--- src/rtl/awgen_pkg.sv ---
// Shared AXI AW constants, FSM encoding and sizing helper for the AW address generator.
package awgen_pkg;

   localparam logic [1:0] AXBURST_INCR = 2'b01;
   localparam logic [3:0] AXCACHE_DEF  = 4'b0011;
   localparam logic       AXLOCK_DEF   = 1'b0;
   localparam logic [2:0] AXPROT_DEF   = 3'h0;
   localparam logic [3:0] AXQOS_DEF    = 4'h0;
   localparam logic [3:0] AXREGION_DEF = 4'h0;

   localparam int unsigned AXLEN_W     = 8;
   // Burst beat count 1..256 needs one bit more than awlen
   localparam int unsigned BEATS_W     = 9;
   localparam int unsigned BURST_CNT_W = 16;

   typedef enum logic [1:0] {
      IDLE  = 2'd0,
      CALC  = 2'd1,
      ISSUE = 2'd2,
      DONE  = 2'd3
   } awgen_state_e;

   // Ceiling log2 for elaboration-time sizing
   function automatic int unsigned log2(input int unsigned v);
      int unsigned r;
      r = 0;
      for (int i = 0; i < 32; i++) begin
         if ((32'd1 << i) < v) r = 32'(i) + 32'd1;
      end
      return r;
   endfunction

endpackage

--- src/rtl/awgen_burst_calc.sv ---
// Combinational burst sizing: beats = min(beats remaining, MAX_BURST, beats left before the boundary line).
module awgen_burst_calc
   import awgen_pkg::*;
#(
   parameter int unsigned BR_W      = 31,
   parameter int unsigned BND_W     = 12,
   parameter int unsigned SIZE_W    = 2,
   parameter int unsigned MAX_BURST = 256
) (
   input  logic [BR_W-1:0]    i_beats_rem,
   input  logic [BND_W-1:0]   i_addr_lo,
   output logic [BEATS_W-1:0] o_beats_c
);

   localparam int unsigned CW0        = (BR_W > BND_W + 1) ? BR_W : BND_W + 1;
   localparam int unsigned CW         = (CW0 > BEATS_W) ? CW0 : BEATS_W;
   localparam int unsigned LINE_BEATS = (32'd1 << BND_W) >> SIZE_W;

   logic [CW-1:0] w_rem;
   logic [CW-1:0] w_to_bnd;
   logic [CW-1:0] w_max;
   logic [CW-1:0] w_min_a;
   logic [CW-1:0] w_min;

   // Three-way minimum evaluated at a width that holds every operand
   always_comb begin
      w_rem     = CW'(i_beats_rem);
      w_to_bnd  = CW'(LINE_BEATS) - CW'(i_addr_lo >> SIZE_W);
      w_max     = CW'(MAX_BURST);
      w_min_a   = (w_rem < w_max) ? w_rem : w_max;
      w_min     = (w_min_a < w_to_bnd) ? w_min_a : w_to_bnd;
      o_beats_c = BEATS_W'(w_min);
   end

endmodule

--- src/rtl/axi_awaddr_gen.sv ---
// AXI4 write-address generator: splits {addr, byte length} commands into INCR bursts
// limited by MAX_BURST beats and BOUNDARY-byte lines.
// Optional feature macro: AWGEN_ABORT_EN (abort input honoured; otherwise ignored, aborted = 0).
module axi_awaddr_gen
   import awgen_pkg::*;
#(
   parameter int unsigned ADDR_W     = 49,
   parameter int unsigned LEN_W      = 32,
   parameter int unsigned DATA_BYTES = 4,
   parameter int unsigned MAX_BURST  = 256,
   parameter int unsigned BOUNDARY   = 4096
) (
   input  logic                   clk,
   input  logic                   rst_n,
   input  logic                   cmd_valid,
   output logic                   cmd_ready,
   input  logic [ADDR_W-1:0]      cmd_addr,
   input  logic [LEN_W-1:0]       cmd_len,
   input  logic                   abort,
   output logic                   done,
   output logic                   aborted,
   output logic [BURST_CNT_W-1:0] burst_cnt,
   output logic [ADDR_W-1:0]      m_awaddr,
   output logic [AXLEN_W-1:0]     m_awlen,
   output logic [2:0]             m_awsize,
   output logic [1:0]             m_awburst,
   output logic [3:0]             m_awcache,
   output logic                   m_awlock,
   output logic [2:0]             m_awprot,
   output logic [3:0]             m_awqos,
   output logic [3:0]             m_awregion,
   output logic                   m_awvalid,
   input  logic                   m_awready
);

   localparam int unsigned SIZE_W = log2(DATA_BYTES);
   localparam int unsigned BND_W  = log2(BOUNDARY);
   localparam int unsigned BR_W   = LEN_W - SIZE_W + 1;

   awgen_state_e           r_state, w_state_nxt;
   logic [ADDR_W-1:0]      r_addr, w_addr_nxt;
   logic [BR_W-1:0]        r_beats_rem, w_beats_rem_nxt;
   logic [ADDR_W-1:0]      r_awaddr, w_awaddr_nxt;
   logic [AXLEN_W-1:0]     r_awlen, w_awlen_nxt;
   logic                   r_awvalid, w_awvalid_nxt;
   logic                   r_cmd_ready, w_cmd_ready_nxt;
   logic                   r_done, w_done_nxt;
   logic                   r_aborted, w_aborted_nxt;
   logic                   r_abort_lat, w_abort_lat_nxt;
   logic [BURST_CNT_W-1:0] r_burst_cnt, w_burst_cnt_nxt;

   logic                   w_abort;
   logic                   w_accept;
   logic                   w_hs;
   logic [BR_W-1:0]        w_cmd_beats;
   logic [BEATS_W-1:0]     w_beats_c;
   logic [BEATS_W-1:0]     w_burst_beats;

`ifdef AWGEN_ABORT_EN
   assign w_abort = abort;
`else
   logic w_unused_abort;
   assign w_abort        = 1'b0;
   assign w_unused_abort = abort;
`endif

   assign w_accept      = cmd_valid & r_cmd_ready;
   assign w_hs          = r_awvalid & m_awready;
   assign w_cmd_beats   = BR_W'(cmd_len >> SIZE_W);
   assign w_burst_beats = BEATS_W'(r_awlen) + BEATS_W'(1);

   // Size of the next burst from the working address and remaining beats
   awgen_burst_calc #(
      .BR_W      (BR_W),
      .BND_W     (BND_W),
      .SIZE_W    (SIZE_W),
      .MAX_BURST (MAX_BURST)
   ) u_burst_calc (
      .i_beats_rem (r_beats_rem),
      .i_addr_lo   (r_addr[BND_W-1:0]),
      .o_beats_c   (w_beats_c)
   );

   // FSM state register
   always_ff @(posedge clk or negedge rst_n) begin
      if (!rst_n) r_state <= IDLE;
      else        r_state <= w_state_nxt;
   end

   // Next-state, datapath and registered-output decode.
   // Every handshake returns through CALC, which also resolves completion/abort;
   // this gives the fixed one-cycle gap between bursts and before done.
   always_comb begin
      w_state_nxt     = r_state;
      w_addr_nxt      = r_addr;
      w_beats_rem_nxt = r_beats_rem;
      w_awaddr_nxt    = r_awaddr;
      w_awlen_nxt     = r_awlen;
      w_burst_cnt_nxt = r_burst_cnt;
      w_abort_lat_nxt = r_abort_lat;

      unique case (r_state)
         IDLE: begin
            if (w_accept) begin
               w_addr_nxt      = cmd_addr & ~ADDR_W'(DATA_BYTES - 1);
               w_beats_rem_nxt = w_cmd_beats;
               w_burst_cnt_nxt = '0;
               w_abort_lat_nxt = 1'b0;
               w_state_nxt     = (w_cmd_beats == '0) ? DONE : CALC;
            end
         end
         CALC: begin
            if (w_abort || r_abort_lat || (r_beats_rem == '0)) begin
               w_state_nxt = DONE;
            end else begin
               w_awaddr_nxt = r_addr;
               w_awlen_nxt  = AXLEN_W'(w_beats_c - BEATS_W'(1));
               w_state_nxt  = ISSUE;
            end
         end
         ISSUE: begin
            if (w_hs) begin
               w_addr_nxt      = r_addr + (ADDR_W'(w_burst_beats) << SIZE_W);
               w_beats_rem_nxt = r_beats_rem - BR_W'(w_burst_beats);
               w_burst_cnt_nxt = r_burst_cnt + BURST_CNT_W'(1);
               w_state_nxt     = CALC;
            end
         end
         DONE: begin
            w_state_nxt = IDLE;
         end
         default: begin
            w_state_nxt = IDLE;
         end
      endcase

      if (((r_state == CALC) || (r_state == ISSUE)) && w_abort) w_abort_lat_nxt = 1'b1;

      w_cmd_ready_nxt = (w_state_nxt == IDLE);
      w_awvalid_nxt   = (w_state_nxt == ISSUE);
      w_done_nxt      = (w_state_nxt == DONE);
      w_aborted_nxt   = (w_state_nxt == DONE) && w_abort_lat_nxt;
   end

   // Datapath and output registers
   always_ff @(posedge clk or negedge rst_n) begin
      if (!rst_n) begin
         r_addr      <= '0;
         r_beats_rem <= '0;
         r_awaddr    <= '0;
         r_awlen     <= '0;
         r_awvalid   <= 1'b0;
         r_cmd_ready <= 1'b1;
         r_done      <= 1'b0;
         r_aborted   <= 1'b0;
         r_abort_lat <= 1'b0;
         r_burst_cnt <= '0;
      end else begin
         r_addr      <= w_addr_nxt;
         r_beats_rem <= w_beats_rem_nxt;
         r_awaddr    <= w_awaddr_nxt;
         r_awlen     <= w_awlen_nxt;
         r_awvalid   <= w_awvalid_nxt;
         r_cmd_ready <= w_cmd_ready_nxt;
         r_done      <= w_done_nxt;
         r_aborted   <= w_aborted_nxt;
         r_abort_lat <= w_abort_lat_nxt;
         r_burst_cnt <= w_burst_cnt_nxt;
      end
   end

   assign cmd_ready  = r_cmd_ready;
   assign done       = r_done;
   assign aborted    = r_aborted;
   assign burst_cnt  = r_burst_cnt;
   assign m_awaddr   = r_awaddr;
   assign m_awlen    = r_awlen;
   assign m_awvalid  = r_awvalid;
   assign m_awsize   = 3'(SIZE_W);
   assign m_awburst  = AXBURST_INCR;
   assign m_awcache  = AXCACHE_DEF;
   assign m_awlock   = AXLOCK_DEF;
   assign m_awprot   = AXPROT_DEF;
   assign m_awqos    = AXQOS_DEF;
   assign m_awregion = AXREGION_DEF;

endmodule

--- config.mk ---
export PLATFORM = ihp-sg13g2
export DESIGN_NAME = axi_awaddr_gen
export DESIGN_NICKNAME = d
export VERILOG_FILES = /design/src/rtl/awgen_pkg.sv /design/src/rtl/awgen_burst_calc.sv /design/src/rtl/axi_awaddr_gen.sv
export SDC_FILE = /design/constraint.sdc
export NUM_CORES = 1
export LEC_CHECK = 0
export BUFFER_PORTS_ARGS = -buffer_cell sg13g2_buf_2
export CAP_MARGIN = 20
export CORE_ASPECT_RATIO = 1.2
export CORE_UTILIZATION = 35
export CTS_CLUSTER_DIAMETER = 60
export DETAILED_ROUTE_END_ITERATION = 8
export REMOVE_ABC_BUFFERS = 1
export SYNTH_ARGS = -nofsm -noshare
export SYNTH_HDL_FRONTEND = slang
export SYNTH_SLANG_ARGS = --single-unit
--- constraint.sdc ---
create_clock -name clk -period 5.31 [get_ports clk]
set_input_delay 1.062 -clock clk [delete_from_list [all_inputs] [get_ports clk]]
set_output_delay 1.062 -clock clk [all_outputs]
set_load 0.005 [all_outputs]
--- ihp-sg13g2_excerpts/config.mk ---
# From ihp-sg13g2/config.mk (excerpt)
# A value set with ?= is a default, which the design's own settings replace.
export DONT_USE_CELLS += \
sg13g2_lgcp_1 \
sg13g2_sighold \
sg13g2_slgcp_1 \
sg13g2_dfrbp_2
export MIN_ROUTING_LAYER    ?= Metal2
export MAX_ROUTING_LAYER    ?= Metal5
--- ihp-sg13g2_excerpts/tech.lef ---
# From ihp-sg13g2/lef/sg13g2_tech.lef (excerpt)
LAYER Metal2
  TYPE ROUTING ;
  DIRECTION VERTICAL ;
  PITCH 0.48 ;
  WIDTH 0.20 ;
END Metal2
LAYER Metal3
  TYPE ROUTING ;
  DIRECTION HORIZONTAL ;
  PITCH 0.42 ;
  WIDTH 0.20 ;
END Metal3
LAYER Metal4
  TYPE ROUTING ;
  DIRECTION VERTICAL ;
  PITCH 0.48 ;
  WIDTH 0.20 ;
END Metal4
LAYER Metal5
  TYPE ROUTING ;
  DIRECTION HORIZONTAL ;
  PITCH 0.42 ;
  WIDTH 0.20 ;
END Metal5
# From ihp-sg13g2/lef/sg13g2_stdcell.lef (excerpt)
SITE CoreSite
  CLASS CORE ;
  SIZE 0.48 BY 3.78 ;
END CoreSite
--- ihp-sg13g2_excerpts/setRC.tcl ---
# From ihp-sg13g2/setRC.tcl (excerpt)
# Resistance in kohm and capacitance in pF, per um of wire. Final timing uses extracted values instead.
set_layer_rc -layer Metal2 -resistance 2.53519E-03 -capacitance 1.69121E-04
set_layer_rc -layer Metal3 -resistance 1.54329E-03 -capacitance 1.82832E-04
set_layer_rc -layer Metal4 -resistance 6.31424E-04 -capacitance 1.66454E-04
set_layer_rc -layer Metal5 -resistance 6.84051E-04 -capacitance 8.57431E-05
set_wire_rc -signal -resistance 2.07259E-03 -capacitance 1.73072E-04
set_wire_rc -clock -resistance 2.48603E-03 -capacitance 1.44812E-04
--- ihp-sg13g2_excerpts/cells.lib ---
/* An excerpt, not the whole library; the values are those that the flow read. Cells: for some kinds
   of gate, the type with the most total area after synthesis of the first run. It also covers part
   of the worst setup path after synthesis of the first run. Some of that path's arcs have their
   delay table, in full. Of an arc's conditions, only those that set its delay on the path are kept.
   Further tables are examples, with their first few index points only. Everything else is left out.
   */
/* ihp-sg13g2/lib/sg13g2_stdcell_typ_1p20V_25C.lib */
library (sg13g2_stdcell_typ_1p20V_25C) {
  delay_model : table_lookup;
  capacitive_load_unit (1,pf);
  leakage_power_unit : "1pW";
  time_unit : "1ns";
  voltage_unit : "1V";
  nom_temperature : 25;
  nom_voltage : 1.2;
  operating_conditions (sg13g2_stdcell_typ_1p20V_25C) {
    process : 1;
    temperature : 25;
    voltage : 1.2;
  }
  power_lut_template (POWER_7x7ds1) {
    variable_1 : input_transition_time;
    variable_2 : total_output_net_capacitance;
  }
  lu_table_template (TIMING_DELAY_7x7ds1) {
    variable_1 : input_net_transition;
    variable_2 : total_output_net_capacitance;
  }
  power_lut_template (passive_POWER_7x1ds1) {
    variable_1 : input_transition_time;
  }
  cell (sg13g2_buf_1) {
    area : 7.2576;
    pin (X) {
      direction : "output";
      function : "A";
      timing () {
        related_pin : "A";
        timing_sense : positive_unate;
        timing_type : combinational;
        cell_fall (TIMING_DELAY_7x7ds1) {
          index_1 ("0.0186, 0.0966, 0.174, 0.3294, 0.6408, 1.263, 2.5074");
          index_2 ("0.001, 0.0234, 0.039, 0.0648, 0.108, 0.18, 0.3");
          values ( \
            "0.0526983, 0.107891, 0.142774, 0.200168, 0.296146, 0.455843, 0.722237", \
            "0.0854813, 0.142136, 0.177085, 0.234525, 0.330515, 0.491617, 0.756459", \
            "0.105421, 0.163464, 0.198522, 0.256115, 0.352066, 0.511884, 0.778005", \
            "0.132725, 0.194589, 0.229552, 0.287209, 0.383192, 0.54323, 0.809102", \
            "0.16867, 0.237272, 0.27227, 0.32979, 0.425438, 0.585066, 0.851331", \
            "0.212305, 0.292907, 0.329177, 0.387075, 0.482603, 0.641712, 0.908017", \
            "0.262584, 0.362418, 0.402889, 0.463657, 0.559591, 0.719389, 0.985341" \
          );
        }
      }
    }
    pin (A) {
      direction : "input";
      capacitance : 0.00226339;
      rise_capacitance : 0.00229273;
      fall_capacitance : 0.00223405;
    }
  }
  cell (sg13g2_dfrbpq_1) {
    area : 48.9888;
    cell_leakage_power : 510.516;
    pin (Q) {
      direction : "output";
      function : "IQ";
    }
    pin (CLK) {
      direction : "input";
      capacitance : 0.00276968;
      rise_capacitance : 0.00296935;
      fall_capacitance : 0.00253673;
      internal_power () {
        rise_power (passive_POWER_7x1ds1) {
          index_1 ("0.0186, 0.0966, 0.174");
          values ( \
            "0.0110468, 0.0106605, 0.0106869" \
          );
        }
      }
    }
    pin (D) {
      direction : "input";
      capacitance : 0.00141962;
      rise_capacitance : 0.00140953;
      fall_capacitance : 0.00142972;
    }
    pin (RESET_B) {
      direction : "input";
      capacitance : 0.00508666;
      rise_capacitance : 0.00509659;
      fall_capacitance : 0.00507838;
    }
    ff (IQ,IQN) {
      clear : "RESET_B'";
      clocked_on : "CLK";
      next_state : "D";
    }
  }
  cell (sg13g2_mux2_1) {
    area : 18.144;
    cell_leakage_power : 246.339;
    pin (X) {
      direction : "output";
      function : "(!S*A0)+(S*A1)";
    }
    pin (A0) {
      direction : "input";
      capacitance : 0.00278055;
      rise_capacitance : 0.00282301;
      fall_capacitance : 0.00273808;
    }
    pin (A1) {
      direction : "input";
      capacitance : 0.00288461;
      rise_capacitance : 0.0029269;
      fall_capacitance : 0.00284232;
    }
    pin (S) {
      direction : "input";
      capacitance : 0.00505031;
      rise_capacitance : 0.00509659;
      fall_capacitance : 0.00500403;
    }
  }
  cell (sg13g2_nor4_1) {
    area : 10.8864;
    pin (Y) {
      direction : "output";
      function : "!(A+B+C+D)";
      timing () {
        related_pin : "B";
        timing_sense : negative_unate;
        timing_type : combinational;
        cell_rise (TIMING_DELAY_7x7ds1) {
          index_1 ("0.0186, 0.0966, 0.174, 0.3294, 0.6408, 1.263, 2.5074");
          index_2 ("0.001, 0.0234, 0.039, 0.0648, 0.108, 0.18, 0.3");
          values ( \
            "0.110973, 0.377816, 0.561058, 0.863887, 1.37066, 2.21586, 3.62286", \
            "0.136035, 0.404107, 0.587948, 0.891238, 1.39861, 2.24406, 3.65119", \
            "0.152795, 0.425111, 0.609337, 0.912966, 1.42021, 2.26533, 3.6744", \
            "0.176436, 0.465207, 0.650311, 0.954239, 1.46609, 2.30749, 3.71512", \
            "0.20601, 0.536736, 0.730395, 1.03846, 1.54689, 2.39279, 3.80151", \
            "0.242056, 0.649116, 0.865109, 1.19216, 1.71385, 2.56176, 3.97013", \
            "0.303205, 0.820733, 1.07775, 1.44935, 2.01475, 2.89457, 4.31428" \
          );
        }
      }
    }
    pin (A) {
      direction : "input";
      capacitance : 0.00298675;
      rise_capacitance : 0.0029524;
      fall_capacitance : 0.00302109;
    }
    pin (B) {
      direction : "input";
      capacitance : 0.003003;
      rise_capacitance : 0.00299387;
      fall_capacitance : 0.00301212;
    }
    pin (C) {
      direction : "input";
      capacitance : 0.00297233;
      rise_capacitance : 0.00298617;
      fall_capacitance : 0.00295848;
    }
    pin (D) {
      direction : "input";
      capacitance : 0.00283259;
      rise_capacitance : 0.00292446;
      fall_capacitance : 0.00274073;
    }
  }
  cell (sg13g2_o21ai_1) {
    area : 9.072;
    cell_leakage_power : 126.64;
    pin (Y) {
      direction : "output";
      function : "!((A1+A2)*B1)";
      internal_power () {
        related_pin : "B1";
        rise_power (POWER_7x7ds1) {
          index_1 ("0.0186, 0.0966, 0.174");
          index_2 ("0.001, 0.0234");
          values ( \
            "0.00172614, 0.00224959", \
            "0.00156982, 0.00200902", \
            "0.00172095, 0.00186158" \
          );
        }
      }
    }
    pin (A1) {
      direction : "input";
      capacitance : 0.00337155;
      rise_capacitance : 0.00346418;
      fall_capacitance : 0.00327892;
    }
    pin (A2) {
      direction : "input";
      capacitance : 0.0033406;
      rise_capacitance : 0.00352754;
      fall_capacitance : 0.00315366;
    }
    pin (B1) {
      direction : "input";
      capacitance : 0.00320963;
      rise_capacitance : 0.00329962;
      fall_capacitance : 0.00311964;
    }
  }
  cell (sg13g2_xor2_1) {
    area : 14.5152;
    pin (X) {
      direction : "output";
      function : "(A^B)";
      timing () {
        related_pin : "B";
        timing_sense : positive_unate;
        timing_type : combinational;
        when : "!A";
        cell_fall (TIMING_DELAY_7x7ds1) {
          index_1 ("0.0186, 0.0966, 0.174, 0.3294, 0.6408, 1.263, 2.5074");
          index_2 ("0.001, 0.0234, 0.039, 0.0648, 0.108, 0.18, 0.3");
          values ( \
            "0.0809645, 0.141876, 0.177067, 0.234528, 0.330408, 0.490294, 0.756544", \
            "0.112178, 0.174534, 0.210026, 0.267472, 0.363279, 0.522967, 0.78912", \
            "0.133433, 0.197358, 0.233275, 0.290774, 0.386687, 0.546587, 0.812502", \
            "0.163567, 0.230612, 0.266597, 0.324382, 0.420676, 0.5805, 0.846538", \
            "0.203263, 0.277128, 0.313833, 0.37142, 0.467291, 0.6271, 0.893498", \
            "0.253888, 0.337879, 0.376417, 0.43392, 0.530161, 0.689753, 0.955462", \
            "0.313236, 0.417072, 0.460775, 0.52154, 0.618794, 0.779204, 1.04564" \
          );
        }
      }
    }
    pin (A) {
      direction : "input";
      capacitance : 0.00574527;
      rise_capacitance : 0.00581365;
      fall_capacitance : 0.00567688;
    }
    pin (B) {
      direction : "input";
      capacitance : 0.00513561;
      rise_capacitance : 0.00521677;
      fall_capacitance : 0.00505445;
    }
  }
}
The excerpt's cells in the synthesized netlist of the first run
Cells by type: dfrbpq_1 (number 156, total area 7642.3 sq um); o21ai_1 (number 107, total area 970.7 sq um); mux2_1 (number 45, total area 816.5 sq um); buf_1 (number 103, total area 747.5 sq um); nor4_1 (number 29, total area 315.7 sq um); xor2_1 (number 11, total area 159.7 sq um); other types (32) (number 729, total area 7029.0 sq um); total (number 1180, total area 17681.4 sq um).

Slew, load and delay along the worst setup path after synthesis of the first run
No wires, ideal clock.

Path kind: input -> register. Arrival at the input port: 1.0620 ns.

Arcs: nand2b_1 (arc B -> Y, edge in and out rise -> fall, input slew 0.0000 ns, fanout 1, load 0.0032 pF, cell delay 0.0411 ns); o21ai_1 (arc A2 -> Y, edge in and out fall -> rise, input slew 0.0344 ns, fanout 2, load 0.0054 pF, cell delay 0.0960 ns); nand2b_1 (arc B -> Y, edge in and out rise -> fall, input slew 0.0920 ns, fanout 1, load 0.0022 pF, cell delay 0.0656 ns); buf_1 (arc A -> X, edge in and out fall -> fall, input slew 0.0358 ns, fanout 5, load 0.0144 pF, cell delay 0.0932 ns); nor4_1 (arc B -> Y, edge in and out fall -> rise, input slew 0.0538 ns, fanout 4, load 0.0139 pF, cell delay 0.2758 ns); and4_1 (arc D -> X, edge in and out rise -> rise, input slew 0.2915 ns, fanout 3, load 0.0113 pF, cell delay 0.2517 ns); nand3_1 (arc C -> Y, edge in and out rise -> fall, input slew 0.0732 ns, fanout 2, load 0.0079 pF, cell delay 0.1181 ns); nor2_1 (arc B -> Y, edge in and out fall -> rise, input slew 0.0966 ns, fanout 3, load 0.0113 pF, cell delay 0.1250 ns); nand3_1 (arc C -> Y, edge in and out rise -> fall, input slew 0.1202 ns, fanout 1, load 0.0050 pF, cell delay 0.1141 ns); xor2_1 (arc B -> X, edge in and out fall -> fall, input slew 0.0751 ns, fanout 1, load 0.0028 pF, cell delay 0.1087 ns); nor2_1 (arc B -> Y, edge in and out fall -> rise, input slew 0.0480 ns, fanout 1, load 0.0014 pF, cell delay 0.0466 ns).

Arrival: 2.3979 ns. Required time: 5.1878 ns. Path slack: 2.7899 ns.

==> flow_summary.json, run 1 <==
{
  "ys.flop_type": "dfrbpq_1",
  "wl_per_cell_um": 30.0,
  "share_seq_of_total_power_pct": 45.0,
  "finalNetCount": 1481,
  "crit_family": "simple AND/OR/NAND/NOR gates",
  "top_level_ports": 184,
  "fin_tns_setup_ps": 0,
  "final_common_cell": "dfrbpq_1",
  "failed_checks": "max-fanout violations",
  "cts.sinks": 156,
  "drv_slew": 0,
  "cts_resized": 0,
  "instances_no_fill": 1397,
  "gp_congestion": 0.532,
  "synth_cell_types": 38,
  "clk_latency_ps": 380,
  "drc_errors": 0,
  "h-tree-depth": 5,
  "setup_viol_count_final": 0,
  "grt_pass1_vias": 9146,
  "period_minus_slack_ps": 2900,
  "grt_pass1_wl_um": 64200,
  "yosysWarnings": 1,
  "num_tap_cells": 0,
  "drive_gt1_share_pct": 15.4,
  "die_x_um": 240,
  "synth_top_area_cell": "dfrbpq_1",
  "p_clk_share_pct": 23.2,
  "syn2layout_area_growth_pct": 16.0,
  "seq_area_frac_synth_pct": 43.2,
  "layout_common_cells": "156 x dfrbpq_1, 155 x buf_2, 122 x buf_1",
  "peakVddDrop_mv": 3.58,
  "rows": 64,
  "dp_hpwl_um": 32700,
  "relSlewSlack_pct": 70.8,
  "hold_buffers": 0,
  "dpl.cell_count": 1344,
  "ctsLongestPathBuffers": 3,
  "synthCells": 1180,
  "cp-start-kind": "flip-flop",
  "whs_ps": 281,
  "hold_violations": 0,
  "worstSetupPathType": "reg2reg",
  "hold_path_class": "reg2reg",
  "syn-cell-area_um2": 17700,
  "p_sw_share_pct": 31.0,
  "synth_area_leaders": "dfrbpq_1 43%, o21ai_1 5.5%, mux2_1 4.6%",
  "grt_max_degree": 17,
  "rsz0062_at_grt": "no",
  "cellPowerDensity_nw_per_um2": 278,
  "vias": 8954,
  "drtPass1Iterations": 5,
  "wl_um": 42000,
  "drt_iter0_drc": 520,
  "final_util_pct": 41.5,
  "power.share.combinational_pct": 31.8,
  "syn_area_per_cell_um2": 15.0,
  "numPortBuffers": 155,
  "cp_data_arrival_time_ps": 3160,
  "synth.ff_latch_count": 156,
  "crit_buf_inv": 6,
  "path_cells": "or4_1, or3_1, nor4_2, inv_2, nor4_1, or2_1, inv_1, nand2_1, buf_1, buf_1, buf_1, buf_1, mux2_1",
  "p_int_mw": 3.93,
  "antenna_found_initial": 0,
  "p_leak_nw": 1910,
  "tightest_slew_ps": 731,
  "finClkSkew_ps": 20.3,
  "cts_buffers": 49,
  "crit_top_cell": "buf_1",
  "cts_tree": "done",
  "outcome": "finished, violations left",
  "grt_use_total_pct": 8.09,
  "drtAntennaViolNets": 0,
  "crit_fanout": 8,
  "fmax_mhz": 345,
  "via_per_inst": 6.41,
  "cts.root.buffer_cell": "buf_8",
  "cts_setup_buffers": 0,
  "max-cap-violations": 0,
  "die_h_um": 281,
  "core_um2": 49500,
  "drv_fanout": 1,
  "cp.required_ps": 5570,
  "die-area_um2": 67500,
  "crit_slowest_cell": "nor4_2",
  "p_switching_mw": 1.76,
  "path_clk_slew_ps": 30,
  "critPathCaptureType": "flip-flop",
  "yosys.area.top_type_share_pct": 43.2,
  "globalRoute.totalOverflow": 0,
  "finalCritPeriodShare_pct": 54.7,
  "slowest_delay_ps": 430,
  "start_util_pct": 35.7,
  "antenna_cells": 0
}
## power groups by stage
stage               Combinational [mW]  Sequential, mW  Clock, mW
floorplan                         1.18            2.53          0
global placement                  1.78            2.57          0
detailed placement                1.82            2.58          0
CTS                               1.82            2.57       1.34
global route                      2.03            2.62       1.40
finish                            1.81            2.57       1.32
## registers in the layout, summed over array words and instances (netlist names)
signal       flops
m_awaddr        47
r_addr          47
r_beats_rem     31
burst_cnt       16
m_awlen          8
r_state          2
aborted          1
cmd_ready        1
done             1
m_awvalid        1
r_abort_lat      1
## path summary, 6_finish.rpt
kind / end / start / cells after the start / slack, ps
min in group asynchronous: r_beats_rem[17] / rst_n / 1 / 910
hold / removal: m_awaddr[17] / m_awaddr[17] / 2 / 280
max in group asynchronous: m_awaddr[26] / rst_n / 6 / 3200
hold reg to reg: m_awaddr[17] / m_awaddr[17] / 2 / 280
setup reg to reg: m_awaddr[22] / r_beats_rem[8] / 13 / 2410
setup / recovery: m_awaddr[22] / r_beats_rem[8] / 13 / 2410
## final cells by class
type	count	area, um^2
clock inverter	4	21.8
fill	3152	29000
multi-input combinational	831	8570
timing repair buffer	277	2290
clock buffer	49	1500
inverter	57	314
tie	23	167
sequential	156	7640
## worst register-to-register path, stage by stage, from the launching register on
cell and delay [ps]:
dfrbpq_1 210, or4_1 260, or3_1 240, nor4_2 430, inv_2 90, nor4_1 210, or2_1 120, inv_1 40
nand2_1 100, buf_1 200, buf_1 220, buf_1 220, buf_1 240, mux2_1 200
## layer usage
layer | up-vias | share of wire (%) | GRT usage [%] | wire, um
Metal4 | 4 | 2.4 | 0.00638 | 1000
Metal5 | - | 0.10 | 0 | 42
Metal3 | 179 | 46 | 13.2 | 19200
Metal1 | 4679 | - | - | -
Metal2 | 4092 | 52 | 19.8 | 21700
## metrics by stage
step           setup slack (ps)  power [mW]  area, um^2
6_report                   2410        5.70       20500
5_1_grt                    2230        6.04       20500
4_1_cts                    2360        5.73       20500
3_5_place_dp               2050        4.39       19000
3_3_place_gp               2060        4.34       19000
2_1_floorplan               582        3.71       16700
## synthesized netlist by cell type, types with 4 or more instances
cell	count
nand4_1	20
nor3_1	42
xor2_1	11
and4_1	4
nand3_1	58
or2_1	16
nor4_1	29
a22oi_1	47
mux2_1	45
or4_1	14
buf_1	103
buf_4	10
buf_2	17
xnor2_1	25
nand2b_1	40
inv_1	55
and2_1	27
dfrbpq_1	156
o21ai_1	107
nand2_1	104
nor2b_1	10
buf_8	4
a21o_1	17
nor2_1	76
or3_1	10
and3_1	25
a21oi_1	48
nand3b_1	14
a221oi_1	33
## cell families (layout without fill, tap and decap cells)
logic type / count (synthesis) / in the layout / synth area share (%)
multiplexers: 45 / 45 / 4.62
flip-flops: 156 / 156 / 43.2
other: 2 / 23 / 0.0821
AND/OR/NAND/NOR: 496 / 496 / 26.0
AO/OA/AOI/OAI: 254 / 254 / 14.9
XOR/XNOR: 36 / 36 / 2.96
buffers and inverters: 191 / 387 / 8.23
Note: power is estimated with default switching activity, not from simulation.
==> run 2: changes to the inputs <==
==> constraint.sdc (replaced) <==
create_clock -name clk -period 2.5 [get_ports clk]
set_input_delay 0.5 -clock clk [delete_from_list [all_inputs] [get_ports clk]]
set_output_delay 0.5 -clock clk [all_outputs]
set_load 0.005 [all_outputs]
==> run 2 against run 1 <==
  * The flow still finishes with violations (max-fanout violations)
  * Clock power grew 110%
  * Power is 120% higher
  * Critical path type unchanged
  * Utilization grew 0.74 points
  * Worst setup slack got worse by 2200 ps
  * Largest power group unchanged
==> flow_summary.json, run 2 (synthesis results as in run 1) <==
{
  "path_cells": "and3_1, buf_1, and3_1, or2_1, nor2_1, o21ai_1, and3_1, o21ai_1, nor3_2, buf_1, nand4_1, nand3_1",
  "min_to": "m_awaddr[18]",
  "crit_slowest_cell": "dfrbpq_1",
  "critPathCaptureType": "flip-flop",
  "drv_fanout": 1,
  "drtAntennaViolNets": 0,
  "r2r_cells": 12,
  "grt_use_total_pct": 8.12,
  "grt_pass1_vias": 9322,
  "drv_slew": 0,
  "timing.rr.end": "r_addr[14]",
  "cp.required_ps": 2750,
  "finalNetCount": 1510,
  "die_h_um": 281,
  "antenna_found_initial": 0,
  "p_sw_share_pct": 30.8,
  "cp_data_arrival_time_ps": 2530,
  "gp_congestion": 0.535,
  "crit_fanout": 8,
  "antenna_cells": 0,
  "rsz0062_at_grt": "no",
  "numPortBuffers": 155,
  "wl_um": 42000,
  "h-tree-depth": 5,
  "relSlewSlack_pct": 80.9,
  "finClkSkew_ps": 16.0,
  "slowest_delay_ps": 250,
  "period_minus_slack_ps": 2280,
  "crit_top_cell": "and3_1",
  "drt_iter0_drc": 585,
  "globalRoute.totalOverflow": 0,
  "wl_per_cell_um": 29.4,
  "final_cell_area_um2": 20900,
  "peakVddDrop_mv": 12.7,
  "final_common_cell": "buf_2",
  "postPlaceCellArea_um2": 19300,
  "drtPass1Iterations": 4,
  "r2r_slack_ps": 220,
  "outcome": "finished, violations left",
  "share_seq_of_total_power_pct": 44.6,
  "top_level_ports": 184,
  "clk_latency_ps": 370,
  "cp-start-kind": "flip-flop",
  "tightest_slew_ps": 479,
  "path_clk_slew_ps": 30,
  "hp-start": "m_awaddr[18]",
  "fin_tns_setup_ps": 0,
  "failed_checks": "max-fanout violations",
  "grt_max_degree": 17,
  "layout_common_cells": "168 x buf_2, 156 x dfrbpq_1, 129 x buf_1",
  "drc_errors": 0,
  "timing.rr.start": "m_awlen[2]",
  "fmax_mhz": 439,
  "cts_buffers": 49,
  "setup_viol_count_final": 0,
  "grt_pass1_wl_um": 64600,
  "die_x_um": 240,
  "num_tap_cells": 0,
  "max-cap-violations": 0,
  "p_clk_share_pct": 22.7,
  "min_path_cells": 2,
  "die-area_um2": 67500,
  "p_int_mw": 8.48,
  "cts_tree": "done",
  "p_leak_nw": 1890,
  "syn2layout_area_growth_pct": 18.1,
  "p_switching_mw": 3.77,
  "power.share.combinational_pct": 32.7,
  "finalCritPeriodShare_pct": 91.2,
  "hold_violations": 0,
  "worstSetupPathType": "reg2reg",
  "cts.sinks": 156,
  "hold_path_class": "reg2reg",
  "p_total_mw": 12.3,
  "ctsLongestPathBuffers": 3,
  "cellPowerDensity_nw_per_um2": 587,
  "vias": 9173,
  "start_util_pct": 35.7,
  "dp_hpwl_um": 32900,
  "rows": 64,
  "core_um2": 49500,
  "via_per_inst": 6.43,
  "drive_gt1_share_pct": 16.7,
  "cts.root.buffer_cell": "buf_8"
}
## run 2: metrics by stage
| stage | setup slack, ps | cells | util (%) | hold WS, ps |
|---|---|---|---|---|
| final | 220 | 1426 | 42.2 | 278 |
| after global routing | 48.7 | 1426 | 42.2 | 255 |
| after CTS | 176 | 1420 | 42.1 | 266 |
| after detailed placement | 179 | 1367 | 39.0 | 276 |
| after global placement | 259 | 1367 | 39.0 | 275 |
| after floorplan | -1670 | 1067 | - | 262 |
## run 2: per-layer routing
metal	wire, um	vias to the layer above	GRT usage (%)
Metal3	19500	194	13.5
Metal5	0	-	0
Metal2	21400	4263	19.5
Metal1	-	4716	-
Metal4	1030	0	0
## run 2: worst max path at each step
stage / startpoint / slack, ps / cells past startpoint / endpoint
detailed placement: m_awlen[2] / 180 / 12 / r_addr[34]
global route: m_awlen[2] / 50 / 12 / r_addr[34]
finish: m_awlen[2] / 220 / 12 / r_addr[14]
floorplan: cmd_valid / -1670 / 7 / r_beats_rem[19]
CTS: m_awlen[2] / 180 / 12 / r_addr[34]
global placement: m_awlen[2] / 260 / 12 / r_addr[34]
## run 2: power by group through the flow
stage,logic [mW],clock network (mW),registers (mW)
after floorplan,2.51,0,5.38
after global placement,3.89,0,5.46
after detailed placement,3.97,0,5.49
after CTS,3.99,2.82,5.46
after global routing,4.48,2.96,5.58
final,4.01,2.79,5.46
## run 2: critical path, delay by kind of cell, from the launching register on
family                 cells  cell delay (ps)
and+or+nand+nor            8             1150
AOI/OAI and AO/OA          2              380
buffers and inverters      2              370
DFF                        1              250
## run 2: repair_timing
action | 4_1_cts | 5_1_grt
gates resized for setup | 0 | 1
setup buffers | 0 | 6
setup endpoints to repair | 0 | 4
hold buffers | 0 | 0
## run 2: cell type report
type,instances,area (um^2)
tie,23,167
clock inverter,4,21.8
multi-input combinational,831,8580
inverter,57,314
sequential,156,7640
timing repair buffer,306,2650
fill,3093,28600
clock buffer,49,1500
==> run 3: changes to the inputs <==
--- a/config.mk
+++ b/config.mk
@@ -5,12 +5,12 @@
 export SDC_FILE = /design/constraint.sdc
 export NUM_CORES = 1
 export LEC_CHECK = 0
-export BUFFER_PORTS_ARGS = -buffer_cell sg13g2_buf_2
 export CAP_MARGIN = 20
 export CORE_ASPECT_RATIO = 1.2
 export CORE_UTILIZATION = 35
 export CTS_CLUSTER_DIAMETER = 60
 export DETAILED_ROUTE_END_ITERATION = 8
+export DONT_BUFFER_PORTS = 1
 export REMOVE_ABC_BUFFERS = 1
 export SYNTH_ARGS = -nofsm -noshare
 export SYNTH_HDL_FRONTEND = slang
==> run 3 against run 2 <==
  * Count of clock-buffer cells in the layout unchanged
  * Final cell count down 13%
  * Global-route usage is 0.18 points lower
  * Final area shrank 8.2%
  * The flow still finishes with violations (max-fanout violations)
  * Utilization is 3.5 points lower
  * Sequential power increased by 1%
  * Sequential share of layout area grew 3.3 points
  * Die area did not move
==> flow_summary.json, run 3 (synthesis results as in run 1) <==
{
  "setup_viol_count_final": 0,
  "grt_pass1_vias": 8609,
  "cts.sinks": 156,
  "grt_max_degree": 157,
  "top_level_ports": 184,
  "r2r_slack_ps": 180,
  "crit_slowest_cell": "dfrbpq_1",
  "postPlaceCellArea_um2": 17600,
  "fin_tns_setup_ps": 0,
  "final_common_cell": "dfrbpq_1",
  "relSlewSlack_pct": 82.2,
  "fmax_mhz": 430,
  "wl_per_cell_um": 33.2,
  "cp_data_arrival_time_ps": 2570,
  "antenna_cells": 0,
  "drc_errors": 0,
  "cts.root.buffer_cell": "buf_8",
  "finClkSkew_ps": 11.8,
  "cellPowerDensity_nw_per_um2": 621,
  "num_tap_cells": 0,
  "path_cells": "and3_1, a221oi_1, a221oi_1, or4_1, o21ai_1, and3_1, o21ai_1, nor3_2, buf_1, nand4_1, nand3_1",
  "cts_resized": 0,
  "final_util_pct": 38.7,
  "drtPass1Iterations": 6,
  "crit_fanout": 8,
  "dp_hpwl_um": 31200,
  "dpl.cell_count": 1186,
  "core_um2": 49500,
  "hold_path_class": "in2reg",
  "finalCritPeriodShare_pct": 93.0,
  "timing.rr.end": "r_addr[36]",
  "peakVddDrop_mv": 10.9,
  "wl_um": 41100,
  "antenna_found_initial": 0,
  "crit_buf_inv": 1,
  "finalNetCount": 1323,
  "rsz0062_at_grt": "no",
  "min_path_cells": 2,
  "cts_tree": "done",
  "p_total_mw": 11.9,
  "worstSetupPathType": "reg2reg",
  "failed_checks": "max-fanout violations",
  "final_cell_area_um2": 19200,
  "h-tree-depth": 5,
  "drv_slew": 0,
  "drt_iter0_drc": 471,
  "layout_common_cells": "156 x dfrbpq_1, 107 x o21ai_1, 104 x nand2_1",
  "tightest_slew_ps": 447,
  "min_to": "r_addr[24]",
  "numPortBuffers": 0,
  "die-area_um2": 67500,
  "grt_use_total_pct": 7.94,
  "p_leak_nw": 1990,
  "globalRoute.totalOverflow": 0,
  "crit_family": "simple AND/OR/NAND/NOR gates",
  "slowest_delay_ps": 240,
  "path_clk_slew_ps": 30,
  "pre_cts_ws_ps": 229,
  "hold_violations": 0,
  "critPathCaptureType": "flip-flop",
  "rows": 64,
  "hp-start": "cmd_addr[24]",
  "ctsLongestPathBuffers": 3,
  "drive_gt1_share_pct": 6.46,
  "vias": 8662,
  "outcome": "finished, violations left",
  "timing.rr.start": "m_awlen[2]",
  "syn2layout_area_growth_pct": 8.36,
  "max-cap-violations": 0,
  "period_minus_slack_ps": 2320,
  "gp_congestion": 0.529,
  "whs_ps": 228,
  "die_x_um": 240,
  "grt_pass1_wl_um": 62400,
  "hold_buffers": 0,
  "cp.required_ps": 2750,
  "timing.final.ws_setup_ps": 175,
  "cts_setup_buffers": 0,
  "drv_fanout": 1,
  "start_util_pct": 35.7,
  "instances_no_fill": 1239,
  "cp-start-kind": "flip-flop",
  "cts_buffers": 49,
  "r2r_cells": 11,
  "die_h_um": 281,
  "drtAntennaViolNets": 0,
  "clk_latency_ps": 370,
  "via_per_inst": 6.99
}
run 3: changes by cell type in the layout (fill, tap and decap cells not counted):
cell	delta
buf_2	-154
buf_8	-5
nor4_1	+1
buf_4	+2
nor4_2	-1
buf_1	-30
run 3: worst max-delay path by stage:
stage | startpoint | endpoint | slack, ps | cells past startpoint
4_1_cts | r_beats_rem[23] | m_awaddr[40] | 210 | 12
6_report | m_awlen[2] | r_addr[36] | 180 | 11
2_1_floorplan | cmd_valid | r_beats_rem[19] | -1670 | 7
3_3_place_gp | r_beats_rem[23] | m_awaddr[40] | 260 | 12
5_1_grt | m_awlen[0] | r_beats_rem[17] | 1 | 12
3_5_place_dp | r_beats_rem[23] | m_awaddr[40] | 230 | 12
run 3: routing by layer:
layer | wire, um | track usage [%]
Metal2 | 20800 | 18.9
Metal5 | 39 | 0
Metal4 | 993 | 0.0638
Metal3 | 19300 | 13.3
run 3: where the power goes:
part	switching, mW	internal (mW)
registers	0.714	4.82
clock network	0.882	1.90
logic	2.10	1.49
total	3.69	8.21
run 3: final cells by class:
type / instances / area (um^2)
Timing Repair Buffer: 119 / 942
Clock inverter: 4 / 21.8
Sequential cell: 156 / 7640
Inverter: 57 / 314
Clock buffer: 49 / 1500
Fill cell: 3113 / 30300
Multi-Input combinational cell: 831 / 8570
Tie cell: 23 / 167
run 3: worst register-to-register path: stages (launching register included):
cell and delay [ps]:
dfrbpq_1 240, and3_1 200, a221oi_1 220, a221oi_1 140
or4_1 240, o21ai_1 120, and3_1 230, o21ai_1 220
nor3_2 180, buf_1 210, nand4_1 160, nand3_1 60
